`src/rtl/signal_buffer_pkg.sv`:
```
// signal_buffer_pkg
// Shared definitions for the 8192x16 signal buffer and its stream reader:
// geometry constants, reader defaults and the reader FSM state encoding.
package signal_buffer_pkg;

    localparam int SB_ADDR_W       = 13;
    localparam int SB_DATA_W       = 16;
    localparam int SB_DEPTH        = 8192;
    localparam int SB_LEN_W        = 14;
    localparam int SB_READ_LATENCY = 1;
    localparam int SB_FIFO_DEPTH   = 4;

    typedef enum logic [1:0] {
        IDLE  = 2'd0,
        RUN   = 2'd1,
        DRAIN = 2'd2,
        FLUSH = 2'd3
    } sb_rd_state_e;

endpackage

```
`src/rtl/signal_buffer_reader_chk.sv`:
```
// signal_buffer_reader_chk
// Non-synthesised checker for the reader: rejects configurations whose skid
// FIFO cannot absorb the read pipeline, and flags any FIFO overflow.
// Ports: clk, reset_n, FIFO push/pop/clear strobes and full flag.
module signal_buffer_reader_chk
#(
    parameter int READ_LATENCY = 1,
    parameter int FIFO_DEPTH   = 4
)
(
    input  logic clk,
    input  logic reset_n,
    input  logic push,
    input  logic pop,
    input  logic clear,
    input  logic full
);

    if (FIFO_DEPTH < READ_LATENCY + 2) begin : g_cfg_check
        $error("signal_buffer_reader: FIFO_DEPTH must be >= READ_LATENCY+2");
    end

    a_no_overflow: assert property (@(posedge clk) disable iff (!reset_n)
        !(push && full && !pop && !clear));

endmodule

```
`src/rtl/signal_buffer_reader_fifo.sv`:
```
// signal_buffer_reader_fifo
// Synchronous show-ahead FIFO: rd_data always presents the oldest entry.
// Ports: clk, reset_n (sync, active-low), push/push_data, pop, clear
// (drops all contents, wins over push/pop), rd_data, count, full, empty.
// A push while full is accepted only together with a pop.
module signal_buffer_reader_fifo
#(
    parameter int W     = 18,
    parameter int DEPTH = 4
)
(
    input  logic                       clk,
    input  logic                       reset_n,
    input  logic                       push,
    input  logic [W-1:0]               push_data,
    input  logic                       pop,
    input  logic                       clear,
    output logic [W-1:0]               rd_data,
    output logic [$clog2(DEPTH+1)-1:0] count,
    output logic                       full,
    output logic                       empty
);

    localparam int PW    = (DEPTH > 1) ? $clog2(DEPTH) : 1;
    localparam int CNT_W = $clog2(DEPTH + 1);
    localparam logic [PW-1:0]    LAST_PTR = PW'(DEPTH - 1);
    localparam logic [PW-1:0]    PTR_ONE  = {{(PW-1){1'b0}}, 1'b1};
    localparam logic [CNT_W-1:0] CNT_ONE  = {{(CNT_W-1){1'b0}}, 1'b1};
    localparam logic [CNT_W-1:0] CNT_FULL = CNT_W'(DEPTH);

    logic [W-1:0]     mem_r [DEPTH];
    logic [PW-1:0]    wr_ptr_r;
    logic [PW-1:0]    rd_ptr_r;
    logic [CNT_W-1:0] count_r;
    logic             do_push_s;
    logic             do_pop_s;

    function automatic logic [PW-1:0] ptr_inc(input logic [PW-1:0] p);
        if (p == LAST_PTR) begin
            return '0;
        end else begin
            return p + PTR_ONE;
        end
    endfunction

    assign empty     = (count_r == '0);
    assign full      = (count_r == CNT_FULL);
    assign count     = count_r;
    assign rd_data   = mem_r[rd_ptr_r];
    assign do_pop_s  = pop && !empty;
    assign do_push_s = push && (!full || pop);

    // Storage, pointers and occupancy.
    always_ff @(posedge clk) begin
        if (!reset_n) begin
            wr_ptr_r <= '0;
            rd_ptr_r <= '0;
            count_r  <= '0;
            for (int i = 0; i < DEPTH; i++) begin
                mem_r[i] <= '0;
            end
        end else if (clear) begin
            wr_ptr_r <= '0;
            rd_ptr_r <= '0;
            count_r  <= '0;
        end else begin
            if (do_push_s) begin
                mem_r[wr_ptr_r] <= push_data;
                wr_ptr_r        <= ptr_inc(wr_ptr_r);
            end
            if (do_pop_s) begin
                rd_ptr_r <= ptr_inc(rd_ptr_r);
            end
            case ({do_push_s, do_pop_s})
                2'b10:   count_r <= count_r + CNT_ONE;
                2'b01:   count_r <= count_r - CNT_ONE;
                default: count_r <= count_r;
            endcase
        end
    end

endmodule

```
`src/rtl/signal_buffer_reader.sv`:
```
// signal_buffer_reader
// Avalon-MM read master that drains base_addr..base_addr+length-1 (wrapping
// modulo 2^ADDR_W) from the signal buffer and emits the words as one
// Avalon-ST packet with backpressure.
// Ports: start/abort/base_addr/length control, busy/done status, Avalon-MM
// read master (mem_*), Avalon-ST source (st_*).
module signal_buffer_reader
    import signal_buffer_pkg::*;
#(
    parameter int ADDR_W       = SB_ADDR_W,
    parameter int DATA_W       = SB_DATA_W,
    parameter int LEN_W        = SB_LEN_W,
    parameter int READ_LATENCY = SB_READ_LATENCY,
    parameter int FIFO_DEPTH   = SB_FIFO_DEPTH
)
(
    input  logic                clk,
    input  logic                reset_n,
    input  logic                start,
    input  logic                abort,
    input  logic [ADDR_W-1:0]   base_addr,
    input  logic [LEN_W-1:0]    length,
    output logic                busy,
    output logic                done,
    output logic [ADDR_W-1:0]   mem_address,
    output logic                mem_chipselect,
    output logic                mem_write,
    output logic [DATA_W/8-1:0] mem_byteenable,
    output logic [DATA_W-1:0]   mem_writedata,
    input  logic [DATA_W-1:0]   mem_readdata,
    output logic [DATA_W-1:0]   st_data,
    output logic                st_valid,
    input  logic                st_ready,
    output logic                st_sop,
    output logic                st_eop
);

    localparam int CNT_W  = $clog2(FIFO_DEPTH + 1);
    localparam int FIFO_W = DATA_W + 2;
    localparam logic [LEN_W-1:0] LEN_ONE    = {{(LEN_W-1){1'b0}}, 1'b1};
    localparam logic [CNT_W:0]   CREDIT_MAX = (CNT_W + 1)'(FIFO_DEPTH);

    sb_rd_state_e            state_r;
    sb_rd_state_e            state_s;
    logic [ADDR_W-1:0]       base_r;
    logic [LEN_W-1:0]        len_r;
    logic [LEN_W-1:0]        issued_r;
    logic [LEN_W-1:0]        rcv_r;
    logic [LEN_W-1:0]        beat_r;
    logic [READ_LATENCY-1:0] infl_r;
    logic                    done_r;
    logic [CNT_W-1:0]        fifo_count_s;
    logic [CNT_W-1:0]        inflight_s;
    logic                    fifo_full_s;
    logic                    fifo_empty_s;
    logic [FIFO_W-1:0]       push_data_s;
    logic [FIFO_W-1:0]       head_s;
    logic                    credit_ok_s;
    logic                    issue_s;
    logic                    launch_s;
    logic                    clear_s;
    logic                    done_set_s;
    logic                    push_s;
    logic                    accept_s;
    logic                    last_beat_s;

    // Number of reads still travelling through the slave pipeline.
    always_comb begin
        inflight_s = '0;
        for (int i = 0; i < READ_LATENCY; i++) begin
            inflight_s = inflight_s + {{(CNT_W-1){1'b0}}, infl_r[i]};
        end
    end

    // Every issued read owns a FIFO slot, so the FIFO can never overflow.
    assign credit_ok_s = ({1'b0, fifo_count_s} + {1'b0, inflight_s}) < CREDIT_MAX;
    assign accept_s    = !fifo_empty_s && st_ready;
    assign last_beat_s = (beat_r == len_r - LEN_ONE);
    assign push_s      = infl_r[READ_LATENCY-1] && ((state_r == RUN) || (state_r == DRAIN));
    // Packet flags are attached when the word returns, by arrival order.
    assign push_data_s = {(rcv_r == '0), (rcv_r == len_r - LEN_ONE), mem_readdata};

    // Next-state logic and per-cycle strobes.
    always_comb begin
        state_s    = state_r;
        issue_s    = 1'b0;
        launch_s   = 1'b0;
        clear_s    = 1'b0;
        done_set_s = 1'b0;
        case (state_r)
            IDLE: begin
                if (start && !abort) begin
                    if (length != '0) begin
                        state_s  = RUN;
                        launch_s = 1'b1;
                    end else begin
                        done_set_s = 1'b1;
                    end
                end else begin
                    state_s = IDLE;
                end
            end
            RUN: begin
                if (abort) begin
                    state_s = FLUSH;
                    clear_s = 1'b1;
                end else if (issued_r == len_r) begin
                    state_s = DRAIN;
                end else begin
                    issue_s = credit_ok_s;
                end
            end
            DRAIN: begin
                if (abort) begin
                    state_s = FLUSH;
                    clear_s = 1'b1;
                end else if (accept_s && last_beat_s) begin
                    state_s    = IDLE;
                    done_set_s = 1'b1;
                end else begin
                    state_s = DRAIN;
                end
            end
            FLUSH: begin
                if (inflight_s == '0) begin
                    state_s = IDLE;
                end else begin
                    state_s = FLUSH;
                end
            end
            default: begin
                state_s = IDLE;
            end
        endcase
    end

    // FSM state register.
    always_ff @(posedge clk) begin
        if (!reset_n) begin
            state_r <= IDLE;
        end else begin
            state_r <= state_s;
        end
    end

    // Transfer window, issue/return/beat counters and done pulse.
    always_ff @(posedge clk) begin
        if (!reset_n) begin
            base_r   <= '0;
            len_r    <= '0;
            issued_r <= '0;
            rcv_r    <= '0;
            beat_r   <= '0;
            done_r   <= 1'b0;
        end else begin
            done_r <= done_set_s;
            if (launch_s) begin
                base_r   <= base_addr;
                len_r    <= length;
                issued_r <= '0;
                rcv_r    <= '0;
                beat_r   <= '0;
            end else begin
                if (issue_s) begin
                    issued_r <= issued_r + LEN_ONE;
                end
                if (push_s && !clear_s) begin
                    rcv_r <= rcv_r + LEN_ONE;
                end
                if (accept_s) begin
                    beat_r <= beat_r + LEN_ONE;
                end
            end
        end
    end

    // In-flight delay line: one bit per outstanding read, matures at readdata.
    always_ff @(posedge clk) begin
        if (!reset_n) begin
            infl_r <= '0;
        end else begin
            infl_r[0] <= issue_s;
            for (int i = 1; i < READ_LATENCY; i++) begin
                infl_r[i] <= infl_r[i-1];
            end
        end
    end

    signal_buffer_reader_fifo #(
        .W     (FIFO_W),
        .DEPTH (FIFO_DEPTH)
    ) u_fifo (
        .clk       (clk),
        .reset_n   (reset_n),
        .push      (push_s),
        .push_data (push_data_s),
        .pop       (accept_s),
        .clear     (clear_s),
        .rd_data   (head_s),
        .count     (fifo_count_s),
        .full      (fifo_full_s),
        .empty     (fifo_empty_s)
    );

    signal_buffer_reader_chk #(
        .READ_LATENCY (READ_LATENCY),
        .FIFO_DEPTH   (FIFO_DEPTH)
    ) u_chk (
        .clk     (clk),
        .reset_n (reset_n),
        .push    (push_s),
        .pop     (accept_s),
        .clear   (clear_s),
        .full    (fifo_full_s)
    );

    assign busy           = (state_r != IDLE);
    assign done           = done_r;
    // A read launched during reset would be forgotten, so none is launched.
    assign mem_chipselect = issue_s && reset_n;
    assign mem_address    = base_r + issued_r[ADDR_W-1:0];
    assign mem_write      = 1'b0;
    assign mem_byteenable = '1;
    assign mem_writedata  = '0;
    assign st_valid       = !fifo_empty_s;
    assign st_data        = fifo_empty_s ? '0 : head_s[DATA_W-1:0];
    assign st_sop         = !fifo_empty_s && head_s[DATA_W+1];
    assign st_eop         = !fifo_empty_s && head_s[DATA_W];

endmodule

```
`config.mk`:
```
export PLATFORM = asap7
export DESIGN_NAME = signal_buffer_reader
export DESIGN_NICKNAME = d
export VERILOG_FILES = /design/src/rtl/signal_buffer_pkg.sv /design/src/rtl/signal_buffer_reader_chk.sv /design/src/rtl/signal_buffer_reader_fifo.sv /design/src/rtl/signal_buffer_reader.sv
export SDC_FILE = /design/constraint.sdc
export NUM_CORES = 1
export LEC_CHECK = 0
export ABC_AREA = 1
export BUFFER_PORTS_ARGS = -buffer_cell BUFx2_ASAP7_75t_R
export CAP_MARGIN = 20
export CORE_MARGIN = 1
export CORE_UTILIZATION = 43
export CORNER = WC
export CTS_CLUSTER_DIAMETER = 40
export DETAILED_ROUTE_END_ITERATION = 12
export PLACE_DENSITY = 0.62
export SYNTH_ARGS = -nofsm -noshare
export SYNTH_HDL_FRONTEND = slang
export SYNTH_SLANG_ARGS = --single-unit
export TNS_END_PERCENT = 30
```
`constraint.sdc`:
```
# times in ps, capacitances in fF
create_clock -name clk -period 793 [get_ports clk]
set_input_delay 39.65 -clock clk [delete_from_list [all_inputs] [get_ports clk]]
set_output_delay 39.65 -clock clk [all_outputs]
set_load 0.5 [all_outputs]
```
* Word level (Yosys, flattened, before mapping) *
Memory sizes are Yosys's and may differ from the RTL's. A register that Yosys moved wholly into a read port is not among the register bits.
Index checks and enable logic that the tools add are counted.

word-level totals
  memories = 1
  memory bits (writable) = 72
  output and inout port bits = 54
  bits of input ports = 48
  register bits = 80

memory list
  memory        words  bits a word  read ports  clocked after memory_dff  wr ports  line                             source
  u_fifo.mem_r  4      18           1           1                         4         signal_buffer_reader_fifo.sv:31  logic [W-1:0] mem_r [DEPTH];

cells by class
  mux-type cells = 35
  reduce and logical (&&, ||, !) cells = 28
  add/sub/neg operators = 10
  bitwise gates (word level) = 1
  equality and inequality tests = 13
  $lt $le $gt $ge = 1

operators with widths
  operator                 number
  $add A14 B1 Y14 const B  3
  $eq A14 B14 Y1           3
  $mux W2                  12
  $mux W1                  18
  $mux W18                 1
  $reduce_or A18 Y1        1
  $mux W16                 1
  $logic_not A14 Y1        1
  $reduce_bool A14 Y1      1
  $sub A14 B1 Y14 const B  1
  $add A13 B13 Y13         1
  $eq A2 B2 Y1 const B     5
  $logic_and A1 B1 Y1      10
  $pmux W2 S4              1
  $logic_not A3 Y1         2
  $pmux W3 S2              1
  $reduce_or A2 Y1         3
  $add A2 B1 Y2 const B    2
  $add A3 B1 Y4            1
  $eq A2 B1 Y1 const B     2
  $logic_not A1 Y1         4
  $lt A4 B3 Y1 const B     1
  $reduce_bool A2 Y1       2
  $add A3 B1 Y3 const B    1
  other kinds (9)          10

* Logic depth before layout (Yosys ltp) *
Gate-level depths: netlist of run 1.

  depth in word-level cells = 11
  depth in mapped cells = 17
  depth with buffers taken out = 15

* By module *
A second synthesis of run 1 with hierarchy kept.

unflattened totals
  cells, all modules = 1170
  area, all modules = 143.146 µm²

by module, submodules not included
  module                     cells each  times used  area each (µm²)
  signal_buffer_reader       688         1           81.065
  signal_buffer_reader_fifo  482         1           62.082

* Worst setup path before layout of run 1 *
No wires, ideal clock.

  kind = flip-flop to output port
  from = register issued_r[0]
  to = output port mem_address[12]
  path buffers = 2
  stages on the path, launching flop included = 18
  arrival = 634.1 ps
  slack = 119.2 ps
  cells stage by stage = DFFHQNx1 -> BUFx2 -> NOR2x1 -> FAx1 -> INVx1 -> FAx1 -> INVx1 -> AO22x1 -> OA21x2 -> BUFx2 -> FAx1 -> OA21x2 -> AO21x1 -> OR3x1 -> NAND2x1 -> NAND2x1 -> AOI22x1 -> XOR2x2

on the way
  longest elaborated chain between the ends = 1

ends and longest elaborated chain
  element                 line                         source
  from (decl)             signal_buffer_reader.sv:47   logic [LEN_W-1:0] issued_r;
  from (signal assigned)  signal_buffer_reader.sv:165  issued_r <= issued_r + LEN_ONE;
  $add A13 B13 Y13        signal_buffer_reader.sv:221  assign mem_address = base_r + issued_r[ADDR_W-1:0];
  to (decl)               signal_buffer_reader.sv:25   output logic [ADDR_W-1:0] mem_address,

Every way passes these cells.

* Worst setup path in the final report of run 1 *
Same ends and word-level chain as after synthesis.

==> impl_metrics.py, run 1 <==
metrics = {
    "layout": {
        "nets": 1332,
        "finalNonFillerCells": 1425,
        "num_antenna_cells": 0,
        "mostFrequentLayoutCell": "BUFx2",
        "area_growth_pct": 10.8,
        "drive_gt1_share_pct": 30.7,
        "mostFrequentLayoutCells": "195 x BUFx2, 178 x INVx1, 153 x DFFHQNx1",
    },
    "yosys": {
        "synth_cell_types": 40,
        "synth_top_area_cell": "DFFHQNx1",
        "ys_seq_area_share_pct": 31.9,
        "synth_seq_cells": 154,
        "netlist.area_leader.share_pct": 31.9,
        "syn_area_um2": 141,
        "syn-instance-count": 1185,
        "yosysWarningCount": 1,
        "yosys-top-cells-area": "DFFHQNx1 32%, AO21x1 7.5%, NAND2x1 7.2%",
        "synth_area_per_cell_um2": 0.119,
    },
    "clocking": {
        "cts_tree": "done",
        "htreeDepth": 4,
        "clock-sinks": 154,
        "cts_inserted_buffers": 17,
        "clkLatencyLatePin_ps": 128,
        "clockBufferDepth": 2,
        "clock_tree.root_cell": "BUFx4",
        "clkTransAtPathRegs_ps": 25,
    },
    "detailed_routing": {
        "via_per_inst": 6.67,
        "wl_m2_um": 1090,
        "dr_wl_m4_um": 188,
        "antenna_left": 0,
        "num_vias": 9498,
        "drtIter0Drc": 188,
        "wirelength_um": 2650,
        "drt_pass1_iterations": 4,
        "drc": 0,
        "wl_m3_um": 1320,
        "wl_per_cell_um": 1.86,
    },
    "power_and_ir_drop": {
        "p_per_area_mw_per_mm2": 3940,
        "swShare_pct": 33.7,
        "combPwrFrac_pct": 34.1,
        "power_switching_mw": 0.207,
        "internal_power_mw": 0.406,
        "pwr-share-clk_pct": 31.8,
        "seqPwrFrac_pct": 34.1,
        "p_leak_nw": 1940,
        "ir_drop_uv": 1580,
    },
    "setup_path": {
        "cp-end-kind": "output pin",
        "crit_type": "reg -> out",
        "startpoint_type": "flip-flop",
        "cp_max_fo": 2,
        "worstPathArrival_ps": 737,
        "crit_required_ps": 753,
    },
    "sta": {
        "rsz0062_at_grt": "yes",
        "slew_violations": 0,
        "setup_viol": 0,
        "max_clock_freq_ghz": 1.29,
        "finalCriticalPeriod_ps": 777,
        "fin_tns_setup_ps": 0,
        "max_slew_margin_pct": 20.3,
        "period_share_pct": 97.9,
        "hold_viol": 0,
        "skew_ps": 9.58,
        "tightest_slew_ps": 255,
    },
    "die": {
        "core_um2": 321,
        "initial_core_util_pct": 43.8,
        "dieArea_um2": 404,
        "rows": 66,
        "die-height_um": 20.1,
        "ioPinCount": 102,
        "fp.dieW_um": 20.1,
    },
    "place": {
        "place.gp.congestion": 0.529,
        "port_buffers": 82,
        "dp.cells": 1292,
        "place.detailed.hpwl_um": 1850,
    },
    "global_route": {
        "grt_usage_pct": 8.17,
        "gr-total-overflow": 0,
        "grt_pass1_vias": 8842,
        "grt_pass1_wl_um": 4320,
        "grt_max_degree": 54,
    },
    "run": {
        "cap_violations": 0,
    },
    "hold_path": {
        "hold_class": "in -> reg",
    },
    "run_status": {
        "status": "finished, final reports clean",
    },
}
==> power groups by stage <==
stage | Combinational (mW) | Sequential [mW] | Clock, mW
6_report | 0.210 | 0.210 | 0.196
5_1_grt | 0.223 | 0.210 | 0.204
4_1_cts | 0.211 | 0.210 | 0.198
3_5_place_dp | 0.205 | 0.216 | 0
3_3_place_gp | 0.204 | 0.216 | 0
2_1_floorplan | 0.187 | 0.212 | 0
==> Yosys cell counts (all sizes together) <==
cell / number
INV: 182
DFFHQN: 154
BUF: 135
NAND2: 125
AO21: 121
AND3: 66
AOI21: 60
NOR2: 60
XOR2: 51
AO32: 36
AND2: 29
OA211: 26
NAND3: 24
OAI21: 24
AO22: 17
OA21: 14
XNOR2: 14
OR3: 10
AND4: 7
NOR3: 7
OR2: 6
AND5: 4
FA: 4
OR4: 3
AOI211: 1
AOI22: 1
OAI22: 1
OR5: 1
TIEHI: 1
TIELO: 1
==> flip-flops by register name (all words and copies together), names as in the netlist, 2 cells and up, named ones only <==
| register | count |
|---|---|
| len_r | 14 |
| beat_r | 14 |
| issued_r | 14 |
| u_fifo.wr_ptr_r | 2 |
| u_fifo.mem_r | 72 |
| u_fifo.rd_ptr_r | 2 |
| rcv_r | 14 |
| u_fifo.count | 3 |
| state_r | 2 |
| base_r | 13 |
==> metrics by stage <==
stage / power (mW) / utilization, % / hold slack [ps] / setup slack [ps] / cell area (um2)
after floorplan: 0.399 / - / 53.3 / 119 / 141
after global placement: 0.420 / 44.2 / 86.7 / 109 / 142
after detailed placement: 0.421 / 44.2 / 86.5 / 105 / 142
after CTS: 0.619 / 48.3 / 2.39 / -15.9 / 155
after global routing: 0.637 / 48.5 / 0.603 / -17.3 / 156
final: 0.615 / 48.5 / 5.98 / 16.3 / 156
==> final timing paths <==
path         slack [ps]                  end  cells past startpoint                 from
max                  16      mem_address[12]                     16          issued_r[0]
min reg2reg          97  u_fifo.mem_r[1][16]                      2  u_fifo.mem_r[1][16]
max reg2reg         178          issued_r[6]                     10          issued_r[1]
min                   6           beat_r[11]                      5             st_ready
==> worst max-delay path, cell delays in order, from the launching register on <==
cell and delay [ps]:
DFFHQNx1 84, NOR2x1 30, FAx1 35, INVx1 26
FAx1 41, INVx1 27, AO22x1 42, OA21x2 44
FAx1 41, OA21x2 46, AO21x1 28, OR3x1 29
NAND2x1 19, NAND2x1 20, AOI22x1 19, XOR2x2 54
BUFx3 23
==> layout make-up <==
cell class              instances  area (um2)
fillers                      1671         165
multi-input cells             712        77.5
flip-flops and latches        154        44.9
repair buffers                194        14.2
inverters                     182        8.02
clock buffers                  25        5.54
well taps                     132        3.85
clock inverters                 7        1.12
tie cells                      19       0.831
==> repair_timing <==
| item | CTS | global route |
|---|---|---|
| hold buffers | 87 | 6 |
| endpoints found under the setup margin | 1 | 2 |
| resized for setup | 2 | 0 |
| gates cloned | 0 | 0 |
| setup buffers | 2 | 6 |
| endpoints found under the hold margin | 92 | 8 |
| pin swaps | 1 | 6 |
==> kinds of logic (layout without fill, tap and decap cells) <==
kind of cell / after synthesis / after routing / share of synthesized area, %
XOR/XNOR: 65 / 65 / 7.44
buffers and inverters: 317 / 408 / 12.9
flip-flops: 154 / 154 / 31.9
other: 2 / 19 / 0.0622
AND/OR/NAND/NOR: 342 / 342 / 24.5
AO/OA/AOI/OAI: 301 / 301 / 22.6
adder cells (fa/ha/maj): 4 / 4 / 0.580
==> layer usage <==
| metal | global-route usage [%] | vias up | part of all wire, % |
|---|---|---|---|
| M7 | 0 | - | 0 |
| M6 | 0 | 0 | 0 |
| M5 | 1.85 | 0 | 2.0 |
| M4 | 1.92 | 58 | 7.1 |
| M3 | 16.8 | 358 | 50 |
| M2 | 19.0 | 5122 | 41 |
| M1 | - | 3960 | - |
Note: power is estimated with default switching activity, not from simulation.
==> run 2: changes to the inputs <==
--- a/config.mk
+++ b/config.mk
@@ -8,12 +8,14 @@
 export ABC_AREA = 1
 export BUFFER_PORTS_ARGS = -buffer_cell BUFx2_ASAP7_75t_R
 export CAP_MARGIN = 20
+export CELL_PAD_IN_SITES_DETAIL_PLACEMENT = 0
+export CELL_PAD_IN_SITES_GLOBAL_PLACEMENT = 1
 export CORE_MARGIN = 1
 export CORE_UTILIZATION = 43
 export CORNER = WC
 export CTS_CLUSTER_DIAMETER = 40
 export DETAILED_ROUTE_END_ITERATION = 12
-export PLACE_DENSITY = 0.62
+export PLACE_DENSITY = 0.75
 export SYNTH_ARGS = -nofsm -noshare
 export SYNTH_HDL_FRONTEND = slang
 export SYNTH_SLANG_ARGS = --single-unit
==> run 2 against run 1 <==
Sequential power about the same. Via count rose by 0.82%. Sequential share of layout area rose by 0.27 points. Power decreased by 4.9%. Routed wire length increased by 1.6%. Hold slack worse by 0.44 ps. Worst setup slack improved by 5.9 ps. Largest cell class unchanged.
==> impl_metrics.py, run 2 (synthesis results as in run 1) <==
metrics = {
    "setup_path": {
        "crit_required_ps": 753,
        "cpMaxStageDelayCell": "DFFHQNx1",
        "crit_type": "reg -> out",
        "path_buf_inv": 3,
        "worstPathArrival_ps": 731,
        "startpoint_type": "flip-flop",
        "path_delay_family": "compound AO/OA/AOI/OAI gates",
        "cp_max_fo": 2,
        "cp_cell_sequence": "NOR2x1 -> FAx1 -> INVx1 -> FAx1 -> INVx1 -> AO22x1 -> OA21x2 -> FAx1 -> OA21x2 -> AO21x1 -> OR3x1 -> NAND2x1 -> NAND2x1 -> AOI22x1 -> XOR2x2 -> BUFx3",
        "cp-end-kind": "output pin",
        "cpMostUsedCell": "FAx1",
        "max_stage_delay_ps": 85,
    },
    "sta": {
        "timing.hold.ws_ps": 5.54,
        "max_clock_freq_ghz": 1.30,
        "hold_viol": 0,
        "tightest_slew_ps": 256,
        "setup_viol": 0,
        "period_share_pct": 97.2,
        "max_slew_margin_pct": 20.1,
        "finalCriticalPeriod_ps": 771,
        "fin_ws_ps": 22.2,
        "fin_tns_setup_ps": 0,
        "skew_ps": 8.73,
        "rsz0062_at_grt": "yes",
        "slew_violations": 0,
    },
    "layout": {
        "regMostFlops": "u_fifo.mem_r",
        "drive_gt1_share_pct": 30.8,
        "largest_register_ffs": 72,
        "num_antenna_cells": 0,
        "mostFrequentLayoutCell": "BUFx2",
        "finalNonFillerCells": 1427,
        "area_growth_pct": 9.81,
        "nets": 1334,
        "mostFrequentLayoutCells": "197 x BUFx2, 178 x INVx1, 153 x DFFHQNx1",
        "final_core_util_pct": 48.1,
    },
    "detailed_routing": {
        "via_per_inst": 6.71,
        "drc": 0,
        "num_vias": 9576,
        "wirelength_um": 2690,
        "drt_pass1_iterations": 4,
        "wl_per_cell_um": 1.88,
        "drtIter0Drc": 222,
        "antenna_left": 0,
    },
    "clocking": {
        "clock_tree.root_cell": "BUFx4",
        "htreeDepth": 4,
        "clkLatencyLatePin_ps": 128,
        "clkTransAtPathRegs_ps": 23,
        "clock-sinks": 154,
        "cts_tree": "done",
        "cts_inserted_buffers": 17,
        "clockBufferDepth": 2,
    },
    "global_route": {
        "grt_usage_pct": 8.24,
        "grt_max_degree": 54,
        "grt_pass1_wl_um": 4320,
        "grt_pass1_vias": 8926,
        "gr-total-overflow": 0,
    },
    "die": {
        "rows": 66,
        "dieArea_um2": 404,
        "die-height_um": 20.1,
        "initial_core_util_pct": 43.8,
        "fp.dieW_um": 20.1,
        "ioPinCount": 102,
        "core_um2": 321,
    },
    "place": {
        "place.detailed.hpwl_um": 1840,
        "dp_slack_ps": 101,
        "dp.cells": 1290,
        "port_buffers": 82,
        "place.gp.congestion": 0.534,
    },
    "power_and_ir_drop": {
        "seqPwrFrac_pct": 36.0,
        "swShare_pct": 35.1,
        "internal_power_mw": 0.378,
        "power_switching_mw": 0.205,
        "p_per_area_mw_per_mm2": 3790,
        "combPwrFrac_pct": 35.9,
        "p_leak_nw": 1910,
        "pwr-share-clk_pct": 28.1,
        "ir_drop_uv": 1850,
    },
    "run": {
        "cap_violations": 0,
    },
    "run_status": {
        "status": "finished, final reports clean",
    },
    "hold_path": {
        "hold_class": "in -> reg",
    },
}
[run 2: through the flow]
stage               total power [mW]  instance area, um2
finish                         0.585                 155
global route                   0.607                 155
CTS                            0.590                 154
detailed placement             0.422                 142
global placement               0.421                 142
floorplan                      0.399                 141
[run 2: worst register-to-register path: cells and delay by family, from the launching register on]
family                    cells  stage delay, ps
and+or+nand+nor               6             339
xor gates and xnor gates      1              64
AOI/OAI and AO/OA             1              55
DFF                           1             126
[run 2: power groups by stage]
| stage | clock network, mW | logic [mW] | registers, mW |
|---|---|---|---|
| floorplan | 0 | 0.187 | 0.212 |
| global placement | 0 | 0.204 | 0.217 |
| detailed placement | 0 | 0.205 | 0.217 |
| CTS | 0.167 | 0.211 | 0.211 |
| global route | 0.173 | 0.223 | 0.211 |
| finish | 0.164 | 0.210 | 0.211 |
[run 2: path summary, 6_finish.rpt]
check / endpoint / cells after the start / slack (ps) / start
max: mem_address[12] / 16 / 22 / issued_r[0]
max reg2reg: u_fifo.mem_r[2][10] / 8 / 186 / state_r[0]
min reg2reg: u_fifo.mem_r[2][11] / 2 / 97 / u_fifo.mem_r[2][11]
min: u_fifo.mem_r[1][11] / 4 / 6 / mem_readdata[11]
[run 2: area by class of cell]
cell class / count / area, um2
clock buffer: 23 / 4.34
clock inverter: 9 / 0.729
tap: 132 / 3.85
tie: 19 / 0.831
timing repair buffer: 196 / 14.3
multi-input combinational: 712 / 77.5
fill: 1732 / 167
inverter: 182 / 8.02
sequential: 154 / 44.9
[run 2: per-layer routing]
metal	up-vias	track usage, %	routed length, um
M1	3966	-	-
M2	5160	19.0	1100
M3	383	16.8	1340
M4	67	2.44	188
M5	0	1.84	59
M6	0	0	0
M7	-	0	0
[run 2: repair_timing]
item / in CTS / in global routing
setup buffers: 6 / 1
pin swaps: 3 / 4
resized for setup: 1 / 1
hold buffers: 90 / 8
setup endpoints to repair: 1 / 2
hold endpoints to repair: 92 / 9
==> run 3: changes to the inputs <==
--- a/config.mk
+++ b/config.mk
@@ -13,10 +13,11 @@
 export CORE_MARGIN = 1
 export CORE_UTILIZATION = 43
 export CORNER = WC
+export CTS_BUF_LIST = BUFx4_ASAP7_75t_R
 export CTS_CLUSTER_DIAMETER = 40
 export DETAILED_ROUTE_END_ITERATION = 12
 export PLACE_DENSITY = 0.75
 export SYNTH_ARGS = -nofsm -noshare
 export SYNTH_HDL_FRONTEND = slang
 export SYNTH_SLANG_ARGS = --single-unit
-export TNS_END_PERCENT = 30
+export TNS_END_PERCENT = 1
==> constraint.sdc (replaced) <==
# times in ps, capacitances in fF
create_clock -name clk -period 793 [get_ports clk]
set_input_delay 79.3 -clock clk [delete_from_list [all_inputs] [get_ports clk]]
set_output_delay 79.3 -clock clk [all_outputs]
set_load 0.5 [all_outputs]
==> run 3 against run 2 <==
The run now ends with negative setup slack unresolved. Sequential cell count is the same. Cell count shrank 3.4%. Hold slack gained 5.9 ps. Die area unchanged. Routed wire length down 0.89%. Non-clock buffer count shrank 49. Critical path depth did not move. Worst setup slack got worse by 39 ps. First-iteration DRC count is 32% lower. Maximum frequency down 4.8%. Power decreased by 7.9%. Register-to-register slack worse by 5 ps. Critical endpoint unchanged. Largest cell class unchanged.
==> impl_metrics.py, run 3 (synthesis results as in run 1) <==
metrics = {
    "power_and_ir_drop": {
        "ir_drop_uv": 1100,
        "p_leak_nw": 1830,
        "p_per_area_mw_per_mm2": 3560,
    },
    "setup_path": {
        "cp-end-kind": "output pin",
        "reg2reg_depth": 8,
        "crit_required_ps": 714,
        "crit_type": "reg -> out",
        "worstPathArrival_ps": 731,
        "startpoint_type": "flip-flop",
        "r2r_end": "u_fifo.mem_r[0][17]",
        "cp_max_fo": 2,
        "r2r_start": "state_r[0]",
        "r2r_slack_ps": 181,
    },
    "detailed_routing": {
        "antenna_left": 0,
        "drtIter0Drc": 152,
        "drt_pass1_iterations": 4,
        "wirelength_um": 2660,
        "num_vias": 9320,
        "via_per_inst": 6.76,
        "wl_per_cell_um": 1.93,
        "drc": 0,
    },
    "clocking": {
        "clock_tree.root_cell": "BUFx4",
        "clkLatencyLatePin_ps": 119,
        "clockBufferDepth": 2,
        "cts_tree": "done",
        "clkTransAtPathRegs_ps": 45,
        "clock-sinks": 154,
        "htreeDepth": 4,
        "cts_inserted_buffers": 17,
    },
    "die": {
        "ioPinCount": 102,
        "die-height_um": 20.1,
        "fp.dieW_um": 20.1,
        "rows": 66,
        "core_um2": 321,
        "dieArea_um2": 404,
        "initial_core_util_pct": 43.8,
    },
    "layout": {
        "finalNonFillerCells": 1378,
        "area_growth_pct": 7.45,
        "largest_register_ffs": 72,
        "mostFrequentLayoutCell": "INVx1",
        "regMostFlops": "u_fifo.mem_r",
        "drive_gt1_share_pct": 28.1,
        "mostFrequentLayoutCells": "178 x INVx1, 153 x DFFHQNx1, 145 x BUFx2",
        "num_antenna_cells": 0,
        "nets": 1285,
    },
    "sta": {
        "fin_ws_ps": -16.8,
        "period_share_pct": 102,
        "finalCriticalPeriod_ps": 810,
        "slew_violations": 0,
        "hold_viol": 0,
        "max_slew_margin_pct": 23.3,
        "setup_viol": 2,
        "skew_ps": 11.5,
        "timing.hold.ws_ps": 11.5,
        "tightest_slew_ps": 245,
        "max_clock_freq_ghz": 1.23,
        "rsz0062_at_grt": "yes",
    },
    "place": {
        "port_buffers": 82,
        "dp.cells": 1291,
        "place.gp.congestion": 0.534,
        "place.detailed.hpwl_um": 1860,
    },
    "global_route": {
        "grt_pass1_vias": 8759,
        "grt_pass1_wl_um": 4240,
        "grt_max_degree": 54,
        "grt_usage_pct": 8.13,
        "gr-total-overflow": 0,
    },
    "hold_path": {
        "hold_start": "length[1]",
        "whs_path_depth": 2,
        "holdPathEnd": "len_r[1]",
        "hold_class": "in -> reg",
    },
    "run": {
        "cap_violations": 0,
    },
    "run_status": {
        "status": "finished, violations left",
        "violations": "negative setup slack",
    },
}
run 3: through the flow:
step                      instance area [um2]  setup slack, ps  total power [mW]  setup TNS [ps]  util, %
final                                     151            -16.8             0.539           -19.6     47.0
after CTS                                 150            -34.2             0.543           -34.2     46.5
after global placement                    142             65.2             0.421               0     44.1
after detailed placement                  142             61.2             0.422               0     44.1
after global routing                      151            -59.4             0.561            -115     47.0
after floorplan                           141             79.6             0.399               0        -
run 3: final cells by class:
cell class / count / area [um2]
clock buffer: 17 / 1.74
clock inverter: 15 / 3.59
fill: 1719 / 170
inverter: 182 / 8.02
multi-input combinational: 712 / 77.5
sequential: 154 / 44.9
tap: 132 / 3.85
tie: 19 / 0.831
timing repair buffer: 147 / 10.7
run 3: worst max path at each step:
stage                      from         endpoint  slack [ps]  depth (start not counted)
floorplan           issued_r[0]  mem_address[12]          80                         17
global placement    issued_r[1]  mem_address[12]          65                         16
detailed placement  issued_r[1]  mem_address[12]          61                         16
CTS                 issued_r[0]  mem_address[12]         -34                         16
global route        issued_r[0]  mem_address[12]         -59                         16
finish              issued_r[0]  mem_address[12]         -17                         16
run 3: routing by layer:
metal / track usage (%) / vias up / routed length (um)
M5: 1.95 / 0 / 61
M4: 2.02 / 72 / 174
M3: 16.7 / 361 / 1330
M7: 0 / - / 0
M6: 0 / 0 / 0
M1: - / 3869 / -
M2: 18.8 / 5018 / 1090
run 3: worst max-delay path, cell delays in order (launching register included):
cell and delay (ps):
DFFHQNx1 93, NOR2x1 29, FAx1 34, INVx1 27, FAx1 42, INVx1 27
AO22x1 42, OA21x2 42, FAx1 40, OA21x2 45, AO21x1 28, OR3x1 29
NAND2x1 19, NAND2x1 23, AOI22x1 19, XOR2x2 54, BUFx3 23
run 3: what timing repair did:
item	in CTS	in global routing
gates cloned	0	0
endpoints found under the setup margin	2	4
pin swaps	7	8
resized for setup	2	0
endpoints found under the hold margin	58	16
setup buffers	7	6
hold buffers	26	16
run 3: report_power, final:
part | total (mW) | internal, mW | switching [mW]
registers | 0.209 | 0.196 | 0.0124
logic | 0.207 | 0.0853 | 0.120
clock network | 0.123 | 0.0425 | 0.0808
